## config.mk

```make
export PLATFORM = asap7
export DESIGN_NAME = cp2_chan_bridge_flat
export DESIGN_NICKNAME = d
export VERILOG_FILES = /design/src/rtl/cp2_chan_bridge_if.sv /design/src/rtl/cp2_chan_bridge.sv /design/src/flat_wrapper.sv
export SDC_FILE = /design/constraint.sdc
export NUM_CORES = 1
export LEC_CHECK = 0
export ABC_AREA = 1
export BUFFER_PORTS_ARGS = -buffer_cell BUFx2_ASAP7_75t_R
export CORE_MARGIN = 1
export CORE_UTILIZATION = 30
export CORNER = TC
export DETAILED_ROUTE_END_ITERATION = 7
export PLACE_DENSITY = 0.47
export SYNTH_ARGS = -nofsm -noshare
export SYNTH_HDL_FRONTEND = slang
export SYNTH_SLANG_ARGS = --single-unit
```

## constraint.sdc

```tcl
# times in ps, capacitances in fF
create_clock -name clk_i -period 450 [get_ports clk_i]
set_input_delay 22.5 -clock clk_i [delete_from_list [all_inputs] [get_ports clk_i]]
set_output_delay 22.5 -clock clk_i [all_outputs]
set_load 2 [all_outputs]
```

## src/rtl/cp2_chan_bridge_if.sv

```systemverilog
// CPU-side cp2 strobe bus plus the per-channel coprocessor array signals.
// The master modport is the environment (CPU and coprocessors); the slave is the bridge.
interface cp2_chan_bridge_if #(
    parameter int unsigned DATA_W = 32,
    parameter int unsigned NUM_CH = 4,
    parameter int unsigned CODE_W = 4
);
    localparam int unsigned CH_W = (NUM_CH > 1) ? $clog2(NUM_CH) : 1;

    logic [CH_W-1:0]          cpu_ch;
    logic                     cpu_ts;
    logic                     cpu_fs;
    logic                     cpu_as;
    logic [DATA_W-1:0]        cpu_tdata;
    logic                     cpu_busy;
    logic                     cpu_fds;
    logic [DATA_W-1:0]        cpu_fdata;
    logic                     cpu_excs;
    logic [CH_W-1:0]          cpu_exc_ch;
    logic [CODE_W-1:0]        cpu_exccode;
    logic                     cpu_exc_ack;

    logic [NUM_CH-1:0]        cp_ts;
    logic [NUM_CH-1:0]        cp_fs;
    logic [NUM_CH-1:0]        cp_as;
    logic [NUM_CH*DATA_W-1:0] cp_tdata;
    logic [NUM_CH-1:0]        cp_tbusy;
    logic [NUM_CH-1:0]        cp_fbusy;
    logic [NUM_CH-1:0]        cp_abusy;
    logic [NUM_CH-1:0]        cp_fds;
    logic [NUM_CH*DATA_W-1:0] cp_fdata;
    logic [NUM_CH-1:0]        cp_excs;
    logic [NUM_CH*CODE_W-1:0] cp_exccode;

    modport master (
        output cpu_ch, cpu_ts, cpu_fs, cpu_as, cpu_tdata, cpu_exc_ack,
        input  cpu_busy, cpu_fds, cpu_fdata, cpu_excs, cpu_exc_ch, cpu_exccode,
        input  cp_ts, cp_fs, cp_as, cp_tdata,
        output cp_tbusy, cp_fbusy, cp_abusy, cp_fds, cp_fdata, cp_excs, cp_exccode
    );

    modport slave (
        input  cpu_ch, cpu_ts, cpu_fs, cpu_as, cpu_tdata, cpu_exc_ack,
        output cpu_busy, cpu_fds, cpu_fdata, cpu_excs, cpu_exc_ch, cpu_exccode,
        output cp_ts, cp_fs, cp_as, cp_tdata,
        input  cp_tbusy, cp_fbusy, cp_abusy, cp_fds, cp_fdata, cp_excs, cp_exccode
    );
endinterface

```

## src/rtl/cp2_chan_bridge.sv

```systemverilog
// Bridges the single CPU cp2 strobe bus onto NUM_CH coprocessor channels: per-channel
// to-FIFOs, one outstanding from-transfer with timeout, action sequencing, exception report.
module cp2_chan_bridge #(
    parameter int unsigned        DATA_W    = 32,
    parameter int unsigned        NUM_CH    = 4,
    parameter int unsigned        DEPTH     = 4,
    parameter int unsigned        CODE_W    = 4,
    parameter int unsigned        TO_CYCLES = 255,
    parameter logic [CODE_W-1:0]  TO_CODE   = CODE_W'(4'hF)
) (
    input  logic              clk_i,
    input  logic              rst_ni,
    cp2_chan_bridge_if.slave  bus
);
    localparam int unsigned CH_W  = (NUM_CH > 1) ? $clog2(NUM_CH) : 1;
    localparam int unsigned PTR_W = $clog2(DEPTH);
    localparam int unsigned CNT_W = PTR_W + 1;
    localparam int unsigned TO_W  = (TO_CYCLES > 1) ? $clog2(TO_CYCLES) : 1;

    typedef enum logic [1:0] {StIdle, StReq, StWait, StDone} fsm_e;

    logic [NUM_CH-1:0] fifo_empty;
    logic [NUM_CH-1:0] fifo_full;
    logic              fsm_busy;
    logic              cpu_busy;
    logic              ts_acc;
    logic              fs_acc;
    logic              as_acc;

    fsm_e              state_q, state_d;
    logic [CH_W-1:0]   fch_q, fch_d;
    logic [TO_W-1:0]   to_cnt_q, to_cnt_d;
    logic [DATA_W-1:0] fdata_q, fdata_d;
    logic              timeout;

    logic              act_pend_q, act_pend_d;
    logic [CH_W-1:0]   act_ch_q, act_ch_d;

    logic [NUM_CH-1:0] pend_q, pend_d;
    logic [CODE_W-1:0] code_q [NUM_CH];
    logic [CODE_W-1:0] code_d [NUM_CH];
    logic [CH_W-1:0]   rpt_ch;

    // Ordering: fs/as to a channel wait until its to-FIFO has drained.
    assign fsm_busy = (state_q == StReq) || (state_q == StWait);
    assign cpu_busy = (bus.cpu_ts & fifo_full[bus.cpu_ch])
                    | fsm_busy
                    | act_pend_q
                    | ((bus.cpu_fs | bus.cpu_as) & ~fifo_empty[bus.cpu_ch]);

    assign ts_acc = bus.cpu_ts & ~cpu_busy;
    assign fs_acc = bus.cpu_fs & ~cpu_busy;
    assign as_acc = bus.cpu_as & ~cpu_busy;

    assign bus.cpu_busy = cpu_busy;

    for (genvar g = 0; g < NUM_CH; g++) begin : g_fifo
        logic [DATA_W-1:0] mem_q [DEPTH];
        logic [PTR_W-1:0]  wptr_q;
        logic [PTR_W-1:0]  rptr_q;
        logic [CNT_W-1:0]  cnt_q, cnt_d;
        logic              push;
        logic              pop;

        assign fifo_empty[g] = (cnt_q == '0);
        assign fifo_full[g]  = (cnt_q == CNT_W'(DEPTH));
        assign push = ts_acc && (bus.cpu_ch == CH_W'(g)) && !fifo_full[g];
        assign pop  = !fifo_empty[g] && !bus.cp_tbusy[g];

        always_comb begin
            cnt_d = cnt_q;
            if (push && !pop) begin
                cnt_d = cnt_q + 1'b1;
            end else if (!push && pop) begin
                cnt_d = cnt_q - 1'b1;
            end
        end

        always_ff @(posedge clk_i or negedge rst_ni) begin
            if (!rst_ni) begin
                wptr_q <= '0;
                rptr_q <= '0;
                cnt_q  <= '0;
            end else begin
                if (push) wptr_q <= wptr_q + 1'b1;
                if (pop)  rptr_q <= rptr_q + 1'b1;
                cnt_q <= cnt_d;
            end
        end

        always_ff @(posedge clk_i) begin
            if (push) mem_q[wptr_q] <= bus.cpu_tdata;
        end

        // Head is masked while empty so stale storage never reaches the channel.
        assign bus.cp_ts[g] = !fifo_empty[g];
        assign bus.cp_tdata[g*DATA_W +: DATA_W] = fifo_empty[g] ? '0 : mem_q[rptr_q];
    end

    always_comb begin
        state_d  = state_q;
        fch_d    = fch_q;
        to_cnt_d = to_cnt_q;
        fdata_d  = fdata_q;
        timeout  = 1'b0;
        case (state_q)
            StIdle, StDone: begin
                if (fs_acc) begin
                    state_d = StReq;
                    fch_d   = bus.cpu_ch;
                end else begin
                    state_d = StIdle;
                end
            end
            StReq: begin
                if (!bus.cp_fbusy[fch_q]) begin
                    state_d  = StWait;
                    to_cnt_d = '0;
                end
            end
            StWait: begin
                if (bus.cp_fds[fch_q]) begin
                    fdata_d = bus.cp_fdata[fch_q*DATA_W +: DATA_W];
                    state_d = StDone;
                end else if ((TO_CYCLES != 0) && (to_cnt_q == TO_W'(TO_CYCLES - 1))) begin
                    timeout = 1'b1;
                    fdata_d = '0;
                    state_d = StDone;
                end else begin
                    to_cnt_d = to_cnt_q + 1'b1;
                end
            end
            default: state_d = StIdle;
        endcase
    end

    always_ff @(posedge clk_i or negedge rst_ni) begin
        if (!rst_ni) begin
            state_q  <= StIdle;
            fch_q    <= '0;
            to_cnt_q <= '0;
            fdata_q  <= '0;
        end else begin
            state_q  <= state_d;
            fch_q    <= fch_d;
            to_cnt_q <= to_cnt_d;
            fdata_q  <= fdata_d;
        end
    end

    assign bus.cp_fs     = (state_q == StReq) ? (NUM_CH'(1) << fch_q) : '0;
    assign bus.cpu_fds   = (state_q == StDone);
    assign bus.cpu_fdata = fdata_q;

    always_comb begin
        act_pend_d = act_pend_q;
        act_ch_d   = act_ch_q;
        if (act_pend_q && !bus.cp_abusy[act_ch_q]) begin
            act_pend_d = 1'b0;
        end
        if (as_acc) begin
            act_pend_d = 1'b1;
            act_ch_d   = bus.cpu_ch;
        end
    end

    always_ff @(posedge clk_i or negedge rst_ni) begin
        if (!rst_ni) begin
            act_pend_q <= 1'b0;
            act_ch_q   <= '0;
        end else begin
            act_pend_q <= act_pend_d;
            act_ch_q   <= act_ch_d;
        end
    end

    assign bus.cp_as = act_pend_q ? (NUM_CH'(1) << act_ch_q) : '0;

    always_comb begin
        rpt_ch = '0;
        for (int i = NUM_CH - 1; i >= 0; i--) begin
            if (pend_q[i]) rpt_ch = CH_W'(i);
        end
    end

    // Ack clears first so a same-cycle strobe on the reported channel re-arms it;
    // the internal timeout takes precedence over an external strobe on its channel.
    always_comb begin
        pend_d = pend_q;
        code_d = code_q;
        if (bus.cpu_exc_ack && (|pend_q)) begin
            pend_d[rpt_ch] = 1'b0;
        end
        for (int i = 0; i < NUM_CH; i++) begin
            if (!pend_d[i]) begin
                if (timeout && (fch_q == CH_W'(i))) begin
                    pend_d[i] = 1'b1;
                    code_d[i] = TO_CODE;
                end else if (bus.cp_excs[i]) begin
                    pend_d[i] = 1'b1;
                    code_d[i] = bus.cp_exccode[i*CODE_W +: CODE_W];
                end
            end
        end
    end

    always_ff @(posedge clk_i or negedge rst_ni) begin
        if (!rst_ni) begin
            pend_q <= '0;
            code_q <= '{default: '0};
        end else begin
            pend_q <= pend_d;
            code_q <= code_d;
        end
    end

    assign bus.cpu_excs    = |pend_q;
    assign bus.cpu_exc_ch  = rpt_ch;
    assign bus.cpu_exccode = (|pend_q) ? code_q[rpt_ch] : '0;

endmodule
```

## src/flat_wrapper.sv

```systemverilog
// flat-port wrapper written by rule: the top's interface ports become plain ports
module cp2_chan_bridge_flat 
#(
    parameter int unsigned        DATA_W    = 32,
    parameter int unsigned        NUM_CH    = 4,
    parameter int unsigned        DEPTH     = 4,
    parameter int unsigned        CODE_W    = 4,
    parameter int unsigned        TO_CYCLES = 255,
    parameter logic [CODE_W-1:0]  TO_CODE   = CODE_W'(4'hF)
)
  (clk_i, rst_ni, bus_cpu_ch, bus_cpu_ts, bus_cpu_fs, bus_cpu_as, bus_cpu_tdata, bus_cpu_exc_ack, bus_cpu_busy, bus_cpu_fds, bus_cpu_fdata, bus_cpu_excs, bus_cpu_exc_ch, bus_cpu_exccode, bus_cp_ts, bus_cp_fs, bus_cp_as, bus_cp_tdata, bus_cp_tbusy, bus_cp_fbusy, bus_cp_abusy, bus_cp_fds, bus_cp_fdata, bus_cp_excs, bus_cp_exccode);
  cp2_chan_bridge_if #(.DATA_W(DATA_W), .NUM_CH(NUM_CH), .CODE_W(CODE_W)) bus_i ();
  input  logic clk_i;
  input  logic rst_ni;
  input wire logic [$bits(bus_i.cpu_ch)-1:0] bus_cpu_ch;
  input wire logic [$bits(bus_i.cpu_ts)-1:0] bus_cpu_ts;
  input wire logic [$bits(bus_i.cpu_fs)-1:0] bus_cpu_fs;
  input wire logic [$bits(bus_i.cpu_as)-1:0] bus_cpu_as;
  input wire logic [$bits(bus_i.cpu_tdata)-1:0] bus_cpu_tdata;
  input wire logic [$bits(bus_i.cpu_exc_ack)-1:0] bus_cpu_exc_ack;
  output wire logic [$bits(bus_i.cpu_busy)-1:0] bus_cpu_busy;
  output wire logic [$bits(bus_i.cpu_fds)-1:0] bus_cpu_fds;
  output wire logic [$bits(bus_i.cpu_fdata)-1:0] bus_cpu_fdata;
  output wire logic [$bits(bus_i.cpu_excs)-1:0] bus_cpu_excs;
  output wire logic [$bits(bus_i.cpu_exc_ch)-1:0] bus_cpu_exc_ch;
  output wire logic [$bits(bus_i.cpu_exccode)-1:0] bus_cpu_exccode;
  output wire logic [$bits(bus_i.cp_ts)-1:0] bus_cp_ts;
  output wire logic [$bits(bus_i.cp_fs)-1:0] bus_cp_fs;
  output wire logic [$bits(bus_i.cp_as)-1:0] bus_cp_as;
  output wire logic [$bits(bus_i.cp_tdata)-1:0] bus_cp_tdata;
  input wire logic [$bits(bus_i.cp_tbusy)-1:0] bus_cp_tbusy;
  input wire logic [$bits(bus_i.cp_fbusy)-1:0] bus_cp_fbusy;
  input wire logic [$bits(bus_i.cp_abusy)-1:0] bus_cp_abusy;
  input wire logic [$bits(bus_i.cp_fds)-1:0] bus_cp_fds;
  input wire logic [$bits(bus_i.cp_fdata)-1:0] bus_cp_fdata;
  input wire logic [$bits(bus_i.cp_excs)-1:0] bus_cp_excs;
  input wire logic [$bits(bus_i.cp_exccode)-1:0] bus_cp_exccode;
  assign bus_i.cpu_ch = bus_cpu_ch;
  assign bus_i.cpu_ts = bus_cpu_ts;
  assign bus_i.cpu_fs = bus_cpu_fs;
  assign bus_i.cpu_as = bus_cpu_as;
  assign bus_i.cpu_tdata = bus_cpu_tdata;
  assign bus_i.cpu_exc_ack = bus_cpu_exc_ack;
  assign bus_cpu_busy = bus_i.cpu_busy;
  assign bus_cpu_fds = bus_i.cpu_fds;
  assign bus_cpu_fdata = bus_i.cpu_fdata;
  assign bus_cpu_excs = bus_i.cpu_excs;
  assign bus_cpu_exc_ch = bus_i.cpu_exc_ch;
  assign bus_cpu_exccode = bus_i.cpu_exccode;
  assign bus_cp_ts = bus_i.cp_ts;
  assign bus_cp_fs = bus_i.cp_fs;
  assign bus_cp_as = bus_i.cp_as;
  assign bus_cp_tdata = bus_i.cp_tdata;
  assign bus_i.cp_tbusy = bus_cp_tbusy;
  assign bus_i.cp_fbusy = bus_cp_fbusy;
  assign bus_i.cp_abusy = bus_cp_abusy;
  assign bus_i.cp_fds = bus_cp_fds;
  assign bus_i.cp_fdata = bus_cp_fdata;
  assign bus_i.cp_excs = bus_cp_excs;
  assign bus_i.cp_exccode = bus_cp_exccode;
  cp2_chan_bridge #(.DATA_W(DATA_W), .NUM_CH(NUM_CH), .DEPTH(DEPTH), .CODE_W(CODE_W), .TO_CYCLES(TO_CYCLES), .TO_CODE(TO_CODE)) u_core (.clk_i(clk_i), .rst_ni(rst_ni), .bus(bus_i));
endmodule
```

== After elaboration in Yosys (flattened, before gate mapping) ==
Memory sizes are Yosys's and may differ from the RTL's.
Index checks and enable logic that the tools add are counted.

* Output and inout bits: 181
* Word-level logic and storage cells: 245
* Bits in writable memories: 512
* Bits in registers: 95
* Memories: 4
* Input port bits: 204

* Add/subtract/negate cells: 17
* Equal/unequal tests: 18
* Multiplexer cells: 79
* Bitwise operators: 18
* Shifts and indexed selects: 3
* Reductions and logical operators: 77
* Magnitude comparators: 6

{| class="wikitable"
|+ Memories
! memory !! depth !! bits a word !! read ports !! clocked after Yosys merged registers in !! write ports !! line !! text
|-
| u_core.g_fifo[0].mem_q || 4 || 32 || 1 || 0 || 1 || cp2_chan_bridge.sv:58 || <nowiki>logic [DATA_W-1:0] mem_q [DEPTH];</nowiki>
|-
| u_core.g_fifo[1].mem_q || 4 || 32 || 1 || 0 || 1 || cp2_chan_bridge.sv:58 ||
|-
| u_core.g_fifo[2].mem_q || 4 || 32 || 1 || 0 || 1 || cp2_chan_bridge.sv:58 ||
|-
| u_core.g_fifo[3].mem_q || 4 || 32 || 1 || 0 || 1 || cp2_chan_bridge.sv:58 ||
|}

{| class="wikitable"
|+ Operators by type and width
! operator !! number
|-
| $mux W32 || 6
|-
| $shiftx A128 B8 Y32 || 1
|-
| $mux W4 || 14
|-
| $mux W1 || 32
|-
| $logic_and A1 B1 Y1 || 27
|-
| $mux W3 || 8
|-
| $mux W8 || 3
|-
| $reduce_bool A2 Y1 || 11
|-
| $logic_not A1 Y1 || 21
|-
| $add A2 B1 Y2 const B || 8
|-
| $pmux W8 S2 || 1
|-
| $mux W2 || 7
|-
| $reduce_and A2 Y1 || 7
|-
| $add A3 B1 Y3 const B || 4
|-
| $eq A2 B2 Y1 const B || 6
|-
| $eq A3 B3 Y1 const B || 4
|-
| $logic_not A3 Y1 || 4
|-
| $lt A2 B3 Y1 const B || 4
|-
| $sub A3 B1 Y3 const B || 4
|-
| $bmux W1 S2 || 5
|-
| $add A8 B1 Y8 const B || 1
|-
| $bmux W4 S2 || 1
|-
| $eq A8 B8 Y1 const B || 1
|-
| $shl A1 B2 Y4 const A || 2
|-
| 18 further kinds || 36
|}

== Depth between registers and ports, before layout ==
Gate-level depths: netlist of run 1.

* Depth in word-level cells: 15
* Mapped depth: 15
* Mapped depth without buffers: 12

== Least setup slack after synthesis of run 1 ==
No wires, ideal clock.

* Path kind: flip-flop to flip-flop
* From: reg u_core.g_fifo[1].cnt_q[0]
* To: mem u_core.g_fifo[0].mem_q[1][0]
* Period minus slack after synthesis: 376.8 ps
* Buffers on the path: 3
* Data arrival time: 355.4 ps
* Cell stages (with the launch flop): 15
* Data required time: 428.7 ps
* Library setup time: 21.3 ps
* Slack: 73.2 ps
* Cell sequence: DFFASRHQNx1 -> NAND2x2 -> INVx1 -> NAND2x1 -> NOR2x1 -> NOR2x2 -> AOI21x1 -> NOR3x2 -> BUFx12f -> NAND2x2 -> NOR2x2 -> BUFx6f -> BUFx6f -> AO21x1 -> OAI21x1

* Cells in the longest elaborated chain, start to end: 13
* Elaborated cells between the ends (all ways): 18
* Classes of those cells: eq/ne: 1; mux: 6; bitwise: 8; reduce/logical: 3

{| class="wikitable"
|+ RTL lines
! element !! line !! text
|-
| from (decl) || cp2_chan_bridge.sv:61 || <nowiki>logic [CNT_W-1:0] cnt_q, cnt_d;</nowiki>
|-
| from (signal assigned) || cp2_chan_bridge.sv:87 || <nowiki>cnt_q <= cnt_d;</nowiki>
|-
| $eq A3 B3 Y1 || cp2_chan_bridge.sv:66 || <nowiki>assign fifo_full[g] = (cnt_q == CNT_W'(DEPTH));</nowiki>
|-
| $bmux W1 S2 || cp2_chan_bridge.sv:46 || <nowiki>assign cpu_busy = (bus.cpu_ts & fifo_full[bus.cpu_ch])</nowiki>
|-
| $mux W1 (implied by the code) || cp2_chan_bridge.sv:46 ||
|-
| $and A1 B1 Y1 || cp2_chan_bridge.sv:46 ||
|-
| $or A1 B1 Y1 || cp2_chan_bridge.sv:47 || <nowiki>| fsm_busy</nowiki>
|-
| $or A1 B1 Y1 || cp2_chan_bridge.sv:48 || <nowiki>| act_pend_q</nowiki>
|-
| $or A1 B1 Y1 * || cp2_chan_bridge.sv:49 || <nowiki>| ((bus.cpu_fs | bus.cpu_as) & ~fifo_empty[bus.cpu_ch]);</nowiki>
|-
| $not A1 Y1 * || cp2_chan_bridge.sv:51 || <nowiki>assign ts_acc = bus.cpu_ts & ~cpu_busy;</nowiki>
|-
| $and A1 B1 Y1 * || cp2_chan_bridge.sv:51 ||
|-
| $logic_and A1 B1 Y1 * (2 in a row) || cp2_chan_bridge.sv:67 || <nowiki>assign push = ts_acc && (bus.cpu_ch == CH_W'(g)) && !fifo_full[g];</nowiki>
|-
| $mux W1 * || cp2_chan_bridge.sv:92 || <nowiki>if (push) mem_q[wptr_q] <= bus.cpu_tdata;</nowiki>
|-
| $mux W1 (implied by the code) * || cp2_chan_bridge.sv:92 ||
|-
| to (decl) || cp2_chan_bridge.sv:58 ||
|}

Every way passes the cells marked *; elsewhere a longest branch is shown, timed or not. The select of a mux whose other input is x is not followed.

== Worst setup path after layout of run 1 ==
* From: reg u_core.state_q[0]
* To: mem u_core.g_fifo[2].mem_q[3][28]

* Cells in the longest elaborated chain, start to end: 11
* Elaborated cells between the ends (all ways): 12
* Classes of those cells: eq/ne: 2; mux: 2; bitwise: 5; reduce/logical: 3

{| class="wikitable"
|+ RTL lines
! element !! line !! text
|-
| from (decl) || cp2_chan_bridge.sv:30 || <nowiki>fsm_e state_q, state_d;</nowiki>
|-
| from (signal assigned) || cp2_chan_bridge.sv:139 || <nowiki>state_q <= StIdle;</nowiki>
|-
| from (signal assigned) || cp2_chan_bridge.sv:144 || <nowiki>state_q <= state_d;</nowiki>
|-
| $eq A2 B1 Y1 or $eq A2 B2 Y1 (tied branches) || cp2_chan_bridge.sv:45 || <nowiki>assign fsm_busy = (state_q == StReq) || (state_q == StWait);</nowiki>
|-
| $logic_or A1 B1 Y1 * || cp2_chan_bridge.sv:45 ||
|-
| $or A1 B1 Y1 * || cp2_chan_bridge.sv:47 ||
|-
| $or A1 B1 Y1 * || cp2_chan_bridge.sv:48 ||
|-
| $or A1 B1 Y1 * || cp2_chan_bridge.sv:49 ||
|-
| $not A1 Y1 * || cp2_chan_bridge.sv:51 ||
|-
| $and A1 B1 Y1 * || cp2_chan_bridge.sv:51 ||
|-
| $logic_and A1 B1 Y1 * (2 in a row) || cp2_chan_bridge.sv:67 ||
|-
| $mux W1 * || cp2_chan_bridge.sv:92 ||
|-
| $mux W1 (implied by the code) * || cp2_chan_bridge.sv:92 ||
|-
| to (decl) || cp2_chan_bridge.sv:58 ||
|}

Every way passes the cells marked *; elsewhere a longest branch is shown, timed or not.

==> flow_metrics.py, run 1 <==
metrics = {
    "floorplanning": {
        "num_rows": 139,
        "chipWidth_um": 39.7,
        "io_pins": 385,
        "start_util_pct": 30.2,
        "die_y_um": 39.7,
        "coreArea_sq_um": 1410,
        "dieArea_sq_um": 1580,
    },
    "place": {
        "io_buffers": 384,
        "hpwl_mm": 8.13,
        "gp_congestion": 0.555,
        "dp_cells": 3764,
    },
    "run_status": {
        "outcome": "finished, final reports clean",
    },
    "final_layout": {
        "utilization_pct": 35.5,
        "final_cells": 4251,
        "antenna_cells": 0,
        "final_nets": 4076,
        "drive_above_1_share_pct": 28.4,
        "area_growth_pct": 17.5,
    },
    "timing": {
        "fin_crit_ps": 439,
        "hold_violations": 0,
        "setup_viol_count_final": 0,
        "tightest_slew_ps": 220,
        "rsz0062_at_grt": "yes",
        "setup_tns_ps": 0,
        "max_clock_freq_mhz": 2280,
        "slew_violations": 0,
        "relSlewSlack_pct": 31.2,
        "finClkSkew_ps": 10.3,
        "fin_crit_sh_pct": 97.5,
    },
    "logic_synthesis": {
        "ys.warnings.count": 1,
        "synthesis.area_sq_um": 427,
        "synth.avg_cell_area_sq_um": 0.136,
        "async_flop_share_pct": 15.7,
        "ys.flop_type": "DFFHQNx1",
        "ys_types": 33,
        "ys_ff_latch": 607,
        "syn_inst": 3140,
        "seq_area_frac_synth_pct": 43.4,
    },
    "grt": {
        "grt-ovfl-total": 0,
        "grt_max_degree": 67,
        "grt_first_pass_wirelength_mm": 18.3,
        "grtUsageTotal_pct": 9.31,
        "grt_pass1_vias": 28500,
    },
    "clock_tree": {
        "clkTransAtPathRegs_ps": 21,
        "cts_inserted_buffers": 39,
        "cts_root_buf": "BUFx8",
        "cts.sinks": 607,
        "cts_tree": "done",
        "clock_path_buffers": 3,
        "clock_latency_ps": 101,
        "cts_max_level": 2,
    },
    "critical_path": {
        "arrival_ps": 522,
        "worst-path-buf-inv": 4,
        "cp_top_family": "simple AND/OR/NAND/NOR gates",
        "critPathKind": "reg2reg",
        "cp_slowest_stage_delay_ps": 73,
        "cp_slowest_cell": "DFFASRHQNx1",
        "cp-start-kind": "flip-flop",
        "crit_path_max_fanout": 64,
        "path_cells": "AND2x2, INVx2, AND3x1, INVx1, AOI21x1, NAND3x2, NOR2x2, BUFx3, NAND2x2, BUFx10, NAND2x1, OA21x2",
        "crit_path_end_kind": "flip-flop",
        "crit_required_ps": 533,
    },
    "drt": {
        "dr.first_iter.drc_count": 536,
        "vias": 32700,
        "antenna_left": 0,
        "dr.pass1.iters": 4,
        "vias_per_cell": 7.68,
        "wl_per_cell_um": 3.00,
        "wirelength_mm": 12.7,
        "drc": 0,
    },
    "pwr": {
        "leakagePower_nw": 401,
        "p_sw_mw": 3.59,
        "power.internal_mw": 5.92,
        "finalPower_mw": 9.51,
        "max-vdd-ir-drop_v": 0.00581,
        "pwr-share-clk_pct": 14.6,
        "pwr-share-comb_pct": 49.9,
        "pwr-share-seq_pct": 35.5,
        "p_per_area_nw_per_um2": 18900,
        "power.share.switching_pct": 37.7,
    },
    "min_path": {
        "min_path_type": "in2reg",
    },
    "run": {
        "drv_cap": 0,
    },
}
[sequential cells by signal, summed over array words and instances, names as in the netlist]
name	flops
u_core.g_fifo.mem_q	512
u_core.bus.cpu_fdata	32
u_core.code_q	16
u_core.g_fifo.cnt_q	12
u_core.g_fifo.rptr_q	8
u_core.g_fifo.wptr_q	8
u_core.to_cnt_q	8
u_core.pend_q	4
u_core.act_ch_q	2
u_core.fch_q	2
u_core.state_q	2
u_core.act_pend_q	1
[cells by family (layout without fill, tap and decap cells)]
| group | after synthesis | count (layout) | synth area share, % |
|---|---|---|---|
| xor gates and xnor gates | 26 | 26 | 0.976 |
| other | 1 | 95 | 0.0102 |
| buffers and inverters | 439 | 1108 | 7.40 |
| AOI/OAI and AO/OA | 1710 | 1710 | 40.4 |
| and+or+nand+nor | 357 | 357 | 7.87 |
| DFF | 607 | 607 | 43.4 |
[layout make-up]
type                       instances  area, sq um
timing repair buffer             888         67.8
multi-input combinational       2093          211
clock inverter                    14         1.85
clock buffer                      58         15.7
inverter                         148         6.69
fill                            6794          912
sequential                       607          185
tap                              348         10.1
tie                               95         4.16
[layout by cell type, fill, tap and decap left out, types with 65 or more instances in the layout]
cell type	synthesis	routed
AO21x1	957	957
AO22x1	65	65
AOI21x1	148	148
BUFx2	244	797
BUFx3	7	72
DFFASRHQNx1	95	95
DFFHQNx1	512	512
INVx1	145	136
NAND2x1	177	177
NOR2x1	106	105
OA21x2	70	70
OAI21x1	431	431
TIEHIx1	1	95
[per-stage QoR]
step	setup slack (ps)	instance area (sq um)	hold slack [ps]
global placement	29.2	454	46.0
CTS	8.03	501	0.152
detailed placement	27.4	454	46.3
floorplan	73.2	432	1.34
finish	11.4	502	10.2
global route	-4.02	502	2.21
[power by group through the flow]
| stage | Combinational [mW] | Sequential, mW | Clock (mW) |
|---|---|---|---|
| after floorplan | 3.60 | 3.39 | 0 |
| after global placement | 4.55 | 3.44 | 0 |
| after detailed placement | 4.55 | 3.44 | 0 |
| after CTS | 4.78 | 3.38 | 1.41 |
| after global routing | 5.01 | 3.42 | 1.46 |
| final | 4.74 | 3.38 | 1.39 |
[synth_stat cells, types with 2 or more instances]
cell,number,area [sq um]
INVx2,2,0.117
OAI21x1,431,50.3
DFFHQNx1,512,149
AOI21x1,148,17.3
NAND2x1,177,15.5
DFFASRHQNx1,95,36.0
INVx1,145,6.34
BUFx2,244,17.8
OA21x2,70,7.14
AND3x1,19,1.66
XOR2x2,25,4.01
NAND2x2,8,1.17
AO22x1,65,8.53
AO221x1,33,4.81
NAND3x1,12,1.92
BUFx12f,7,1.84
NOR2x1,106,9.27
AND5x1,2,0.233
BUFx6f,33,4.81
BUFx3,7,0.612
AND2x2,19,1.66
NOR2x2,9,1.31
AOI22x1,5,0.729
AO21x1,957,83.7
[layer usage]
layer / share of wire [%] / wire, um / global-route usage (%) / vias to the layer above
M7: 0 / 0 / 0 / -
M4: 7.9 / 1010 / 2.26 / 178
M2: 42 / 5290 / 22.8 / 18600
M5: 1.5 / 193 / 1.08 / 0
M6: 0 / 0 / 0 / 0
M1: - / - / - / 12300
M3: 49 / 6250 / 19.1 / 1585
[path summary, 6_finish.rpt]
kind,start,endpoint,slack [ps],cells after the start
max reg2reg,u_core.state_q[0]$_DFFE_PN0P_,u_core.g_fifo[2].mem_q[3][28]$_DFFE_PP_,11,12
max in group asynchronous,rst_ni,u_core.bus.cpu_fdata[16]$_DFFE_PN0P_,350,6
max,u_core.state_q[0]$_DFFE_PN0P_,u_core.g_fifo[2].mem_q[3][28]$_DFFE_PP_,11,12
min,bus_cpu_tdata[24],u_core.g_fifo[2].mem_q[2][24]$_DFFE_PP_,10,6
min reg2reg,u_core.g_fifo[2].mem_q[0][16]$_DFFE_PP_,u_core.g_fifo[2].mem_q[0][16]$_DFFE_PP_,50,1
min in group asynchronous,rst_ni,u_core.code_q[5]$_DFFE_PN0P_,14,6
[what timing repair did]
item                                   4_1_cts  5_1_grt
setup buffers                                0        8
endpoints found under the hold margin      299        0
hold buffers                               407        0
setup endpoints to repair                    0       52
[worst register-to-register path, stage delays in order, from the launching register on]
cell and delay (ps):
DFFASRHQNx1 73, AND2x2 37, INVx2 24, AND3x1 39
INVx1 14, AOI21x1 21, NAND3x2 22, NOR2x2 24
BUFx3 27, NAND2x2 8, BUFx10 32, NAND2x1 74
OA21x2 26
Power figures use the tool's default switching activity.
==> run 2: changes to the inputs <==
==> constraint.sdc (replaced) <==
# times in ps, capacitances in fF
create_clock -name clk_i -period 450 [get_ports clk_i]
set_input_delay 90 -clock clk_i [delete_from_list [all_inputs] [get_ports clk_i]]
set_output_delay 90 -clock clk_i [all_outputs]
set_load 2 [all_outputs]
==> flow_metrics.py, run 2 (same netlist as run 1, synthesis figures left out) <==
metrics = {
    "final_layout": {
        "layout_common_cells": "AO21x1, DFFHQNx1, OAI21x1",
        "final_common_cell": "AO21x1",
        "area_growth_pct": 12.8,
        "final_area_sq_um": 482,
        "drive_above_1_share_pct": 22.0,
        "antenna_cells": 0,
        "regMostFlops": "u_core.g_fifo.mem_q",
        "largest_reg_flops": 512,
        "fillers": 6839,
        "final_nets": 3737,
    },
    "pwr": {
        "pwr-share-seq_pct": 35.8,
        "max-vdd-ir-drop_v": 0.00523,
        "power.internal_mw": 5.86,
        "pwr-share-comb_pct": 49.4,
        "pwr-share-clk_pct": 14.7,
        "leakagePower_nw": 389,
        "power.share.switching_pct": 37.8,
        "p_sw_mw": 3.56,
        "p_per_area_nw_per_um2": 19500,
        "finalPower_mw": 9.41,
    },
    "timing": {
        "rsz0062_at_grt": "yes",
        "relSlewSlack_pct": 29.0,
        "slew_violations": 0,
        "whs_ps": 12.7,
        "fin_crit_ps": 459,
        "setup_viol_count_final": 10,
        "fin_crit_sh_pct": 102,
        "finalWorstSetupSlack_ps": -8.56,
        "setup_tns_ps": -38.2,
        "max_clock_freq_mhz": 2180,
        "tightest_slew_ps": 227,
        "hold_violations": 0,
        "finClkSkew_ps": 9.65,
    },
    "critical_path": {
        "crit_required_ps": 360,
        "ff2ff_path_depth": 13,
        "crit_path_max_fanout": 65,
        "cp-start-kind": "flip-flop",
        "crit_path_end_kind": "output pin",
        "arrival_ps": 369,
        "critPathKind": "reg2out",
    },
    "drt": {
        "drt-m2-wl_mm": 5.27,
        "drc": 0,
        "antenna_left": 0,
        "dr.first_iter.drc_count": 612,
        "dr_wl_m3_mm": 5.75,
        "wirelength_mm": 12.1,
        "wl_per_cell_um": 3.10,
        "dr_wl_m4_um": 878,
        "dr.pass1.iters": 4,
        "vias": 30700,
        "vias_per_cell": 7.85,
    },
    "run": {
        "drv_cap": 0,
    },
    "min_path": {
        "min_path_type": "in2reg",
        "hold_depth": 3,
    },
    "clock_tree": {
        "cts_inserted_buffers": 39,
        "cts_max_level": 2,
        "clock_latency_ps": 101,
        "cts_tree": "done",
        "cts_root_buf": "BUFx8",
        "clkTransAtPathRegs_ps": 16,
        "clock_path_buffers": 3,
        "cts.sinks": 607,
    },
    "place": {
        "placed_area_sq_um": 459,
        "hpwl_mm": 8.27,
        "io_buffers": 384,
        "gp_congestion": 0.543,
    },
    "floorplanning": {
        "chipWidth_um": 39.7,
        "die_y_um": 39.7,
        "start_util_pct": 30.2,
        "coreArea_sq_um": 1410,
        "dieArea_sq_um": 1580,
        "io_pins": 385,
        "num_rows": 139,
    },
    "grt": {
        "grt_max_degree": 67,
        "grt-ovfl-total": 0,
        "grtUsageTotal_pct": 8.90,
        "grt_pass1_vias": 27300,
        "grt_first_pass_wirelength_mm": 17.5,
    },
    "run_status": {
        "outcome": "finished with violations",
        "violations": "negative setup slack",
    },
}
-- run 2: worst max-delay path, cell delays in order (launching register included) --
cell and delay [ps]:
DFFASRHQNx1 70, BUFx10 40, AO21x1 44, AO21x1 26, AOI21x1 17, BUFx2 29
-- run 2: path summary, 6_finish.rpt --
check,from,endpoint,slack (ps)
worst max-delay path,u_core.g_fifo[0].rptr_q[1]$_DFFE_PN0P_,bus_cp_tdata[21],-9
worst min-delay path,bus_cp_excs[2],u_core.pend_q[2]$_DFF_PN0_,13
worst max register to register,u_core.g_fifo[3].cnt_q[0]$_DFFE_PN0P_,u_core.g_fifo[0].mem_q[1][24]$_DFFE_PP_,27
worst min register to register,u_core.g_fifo[2].mem_q[0][16]$_DFFE_PP_,u_core.g_fifo[2].mem_q[0][16]$_DFFE_PP_,51
max in group asynchronous,rst_ni,u_core.code_q[15]$_DFFE_PN0P_,305
min in group asynchronous,rst_ni,u_core.code_q[13]$_DFFE_PN0P_,15
-- run 2: area by class of cell --
type,instances,area (sq um),share of cell area (%)
multi-input cells,2093,211,43.7
flip-flops and latches,607,185,38.4
repair buffers,549,46.7,9.69
clock buffers,60,15.8,3.28
well taps,348,10.1,2.11
inverters,148,6.88,1.43
tie cells,95,4.16,0.862
clock inverters,12,2.22,0.460
-- run 2: power by group through the flow --
| stage | combinational (mW) | clock [mW] | sequential, mW |
|---|---|---|---|
| after floorplan | 3.60 | 0 | 3.39 |
| after global placement | 4.55 | 0 | 3.44 |
| after detailed placement | 4.55 | 0 | 3.44 |
| after CTS | 4.64 | 1.41 | 3.38 |
| after global routing | 4.92 | 1.46 | 3.42 |
| final | 4.65 | 1.39 | 3.38 |
-- run 2: per-layer routing --
layer  global-route usage (%)  part of all wire [%]  vias to the layer above
M1                          -                     -                    11600
M2                       22.3                    43                    17700
M3                       17.7                    47                     1255
M4                       2.04                   7.2                      188
M5                       1.29                   1.8                        0
M6                          0                     0                        0
M7                          0                     0                        -
-- run 2: what timing repair did --
action / 4_1_cts / 5_1_grt
gates resized for setup: 40 / 30
pin swaps: 4 / 27
hold buffers: 3 / 0
setup buffers: 18 / 21
endpoints found under the hold margin: 2 / 0
cloned: 1 / 0
setup endpoints to repair: 108 / 104
-- run 2: through the flow --
| step | instances | utilization (%) | worst slack, ps |
|---|---|---|---|
| 2_1_floorplan | 3234 | - | 49.5 |
| 3_3_place_gp | 3797 | 32.4 | 11.3 |
| 3_5_place_dp | 3797 | 32.4 | 13.0 |
| 4_1_cts | 3891 | 33.9 | 0.410 |
| 5_1_grt | 3912 | 34.1 | -19.4 |
| 6_report | 3912 | 34.1 | -8.56 |
==> run 3: changes to the inputs <==
--- a/config.mk
+++ b/config.mk
@@ -7,11 +7,13 @@
 export LEC_CHECK = 0
 export ABC_AREA = 1
 export BUFFER_PORTS_ARGS = -buffer_cell BUFx2_ASAP7_75t_R
+export CELL_PAD_IN_SITES_DETAIL_PLACEMENT = 2
+export CELL_PAD_IN_SITES_GLOBAL_PLACEMENT = 2
 export CORE_MARGIN = 1
 export CORE_UTILIZATION = 30
 export CORNER = TC
 export DETAILED_ROUTE_END_ITERATION = 7
-export PLACE_DENSITY = 0.47
+export PLACE_DENSITY = 0.64
 export SYNTH_ARGS = -nofsm -noshare
 export SYNTH_HDL_FRONTEND = slang
 export SYNTH_SLANG_ARGS = --single-unit
==> flow_metrics.py, run 3 (same netlist as run 1, synthesis figures left out) <==
metrics = {
    "drt": {
        "wl_per_cell_um": 3.39,
        "wirelength_mm": 13.2,
        "vias_per_cell": 8.03,
        "dr.pass1.iters": 4,
        "dr.first_iter.drc_count": 572,
        "vias": 31300,
        "drc": 0,
        "antenna_left": 0,
    },
    "grt": {
        "grt_max_degree": 67,
        "grt-ovfl-total": 0,
        "grtUsageTotal_pct": 9.57,
        "grt_pass1_vias": 28700,
        "grt_first_pass_wirelength_mm": 18.6,
    },
    "place": {
        "hpwl_mm": 8.84,
        "pre_cts_ws_ps": 12.1,
        "gp_congestion": 0.548,
        "io_buffers": 384,
    },
    "timing": {
        "setup_tns_ps": 0,
        "hold_violations": 0,
        "slew_violations": 0,
        "setup_viol_count_final": 0,
        "relSlewSlack_pct": 26.1,
        "fin_crit_sh_pct": 97.8,
        "max_clock_freq_mhz": 2270,
        "finClkSkew_ps": 11.4,
        "tightest_slew_ps": 237,
        "rsz0062_at_grt": "yes",
        "finalWorstSetupSlack_ps": 9.74,
        "fin_crit_ps": 440,
    },
    "final_layout": {
        "final_common_cell": "AO21x1",
        "largest_reg_flops": 512,
        "layout_common_cells": "AO21x1, DFFHQNx1, OAI21x1",
        "area_growth_pct": 11.9,
        "drive_above_1_share_pct": 21.5,
        "fillers": 7877,
        "regMostFlops": "u_core.g_fifo.mem_q",
        "antenna_cells": 0,
        "final_nets": 3722,
    },
    "floorplanning": {
        "chipWidth_um": 39.7,
        "dieArea_sq_um": 1580,
        "io_pins": 385,
        "start_util_pct": 30.2,
        "die_y_um": 39.7,
        "coreArea_sq_um": 1410,
        "num_rows": 139,
    },
    "min_path": {
        "min_path_type": "in2reg",
    },
    "critical_path": {
        "crit_path_max_fanout": 65,
        "path_cells": "BUFx10, AO21x1, AO21x1, AOI21x1, BUFx2",
        "cp_top_family": "compound AO/OA/AOI/OAI gates",
        "cp_slowest_stage_delay_ps": 72,
        "crit_top_cell": "AO21x1",
        "arrival_ps": 350,
        "crit_required_ps": 360,
        "critPathKind": "reg2out",
        "worst-path-buf-inv": 2,
        "cp-start-kind": "flip-flop",
        "cp_slowest_cell": "DFFASRHQNx1",
        "crit_path_end_kind": "output pin",
    },
    "run_status": {
        "outcome": "finished, final reports clean",
    },
    "pwr": {
        "pwr-share-comb_pct": 49.9,
        "pwr-share-seq_pct": 36.1,
        "power.share.switching_pct": 37.8,
        "power.internal_mw": 5.83,
        "p_sw_mw": 3.55,
        "leakagePower_nw": 382,
        "pwr-share-clk_pct": 14.0,
        "p_per_area_nw_per_um2": 19600,
        "max-vdd-ir-drop_v": 0.00531,
    },
    "run": {
        "drv_cap": 0,
    },
    "clock_tree": {
        "clkTransAtPathRegs_ps": 17,
        "cts.sinks": 607,
        "clock_latency_ps": 101,
        "cts_tree": "done",
        "clock_path_buffers": 3,
        "cts_inserted_buffers": 38,
        "cts_max_level": 2,
        "cts_root_buf": "BUFx8",
    },
}
[run 3: changes by cell type in the layout (fill, tap and decap cells not counted), moves of 2 or more]
| cell | before | now |
|---|---|---|
| BUFx24 | 6 | 1 |
| BUFx4f | 14 | 6 |
| INVx8 | 3 | 1 |
| INVx1 | 129 | 132 |
| BUFx2 | 385 | 374 |
| INVx4 | 3 | 1 |
| BUFx16f | 34 | 38 |
| BUFx6f | 43 | 33 |
| BUFx10 | 8 | 14 |
| BUFx3 | 110 | 117 |
| INVx2 | 14 | 12 |
| INVx5 | 1 | 3 |
[run 3: metrics by stage]
stage	std cells	utilization (%)	power [mW]	area, sq um	hold slack, ps
after floorplan	3234	-	6.99	432	49.3
after detailed placement	3787	32.3	8.03	457	51.0
after global routing	3892	33.8	9.75	478	2.82
after global placement	3787	32.3	8.00	457	50.6
after CTS	3864	33.6	9.36	475	1.01
final	3892	33.8	9.38	478	9.74
[run 3: final timing paths]
| path | start | end | slack, ps | cells past startpoint |
|---|---|---|---|---|
| min in group asynchronous | rst_ni | u_core.bus.cpu_fdata[30]$_DFFE_PN0P_ | 18 | 2 |
| min | bus_cpu_exc_ack | u_core.pend_q[0]$_DFF_PN0_ | 10 | 2 |
| max reg2reg | u_core.g_fifo[3].cnt_q[0]$_DFFE_PN0P_ | u_core.g_fifo[0].mem_q[2][24]$_DFFE_PP_ | 31 | 13 |
| min reg2reg | u_core.g_fifo[2].mem_q[2][31]$_DFFE_PP_ | u_core.g_fifo[2].mem_q[2][31]$_DFFE_PP_ | 51 | 1 |
| max | u_core.g_fifo[0].rptr_q[1]$_DFFE_PN0P_ | bus_cp_tdata[22] | 10 | 5 |
| max in group asynchronous | rst_ni | u_core.g_fifo[0].wptr_q[1]$_DFFE_PN0P_ | 317 | 3 |
[run 3: what timing repair did]
item                                    CTS  global route
gates cloned                              0             5
endpoints found under the setup margin  101           108
setup buffers                            10            23
gates resized for setup                  34            47
hold buffers                              1             0
endpoints found under the hold margin     3             0
pin swaps                                 0            14
[run 3: metal layers]
metal | GRT usage, % | wire length (um) | part of all wire [%] | vias up
M1 | - | - | - | 11600
M4 | 2.41 | 840 | 6.4 | 209
M3 | 19.7 | 6410 | 49 | 1114
M6 | 0 | 0 | 0 | 0
M7 | 0 | 0 | 0 | -
M5 | 1.29 | 266 | 2.0 | 0
M2 | 23.1 | 5690 | 43 | 18400
[run 3: power groups by stage]
stage | Clock, mW | Combinational (mW) | Sequential [mW]
after floorplan | 0 | 3.60 | 3.39
after global placement | 0 | 4.55 | 3.44
after global routing | 1.38 | 4.94 | 3.43
after CTS | 1.33 | 4.63 | 3.39
final | 1.32 | 4.68 | 3.38
after detailed placement | 0 | 4.58 | 3.45
[run 3: final cells by class]
cell class,count,area [sq um],area share (%)
multi-input combinational,2093,211,44.1
clock buffer,59,15.2,3.18
tie,95,4.16,0.869
tap,348,10.1,2.12
inverter,148,6.85,1.43
clock inverter,7,0.598,0.125
timing repair inverter,1,0.0729,0.0152
timing repair buffer,534,45.2,9.44
sequential,607,185,38.7
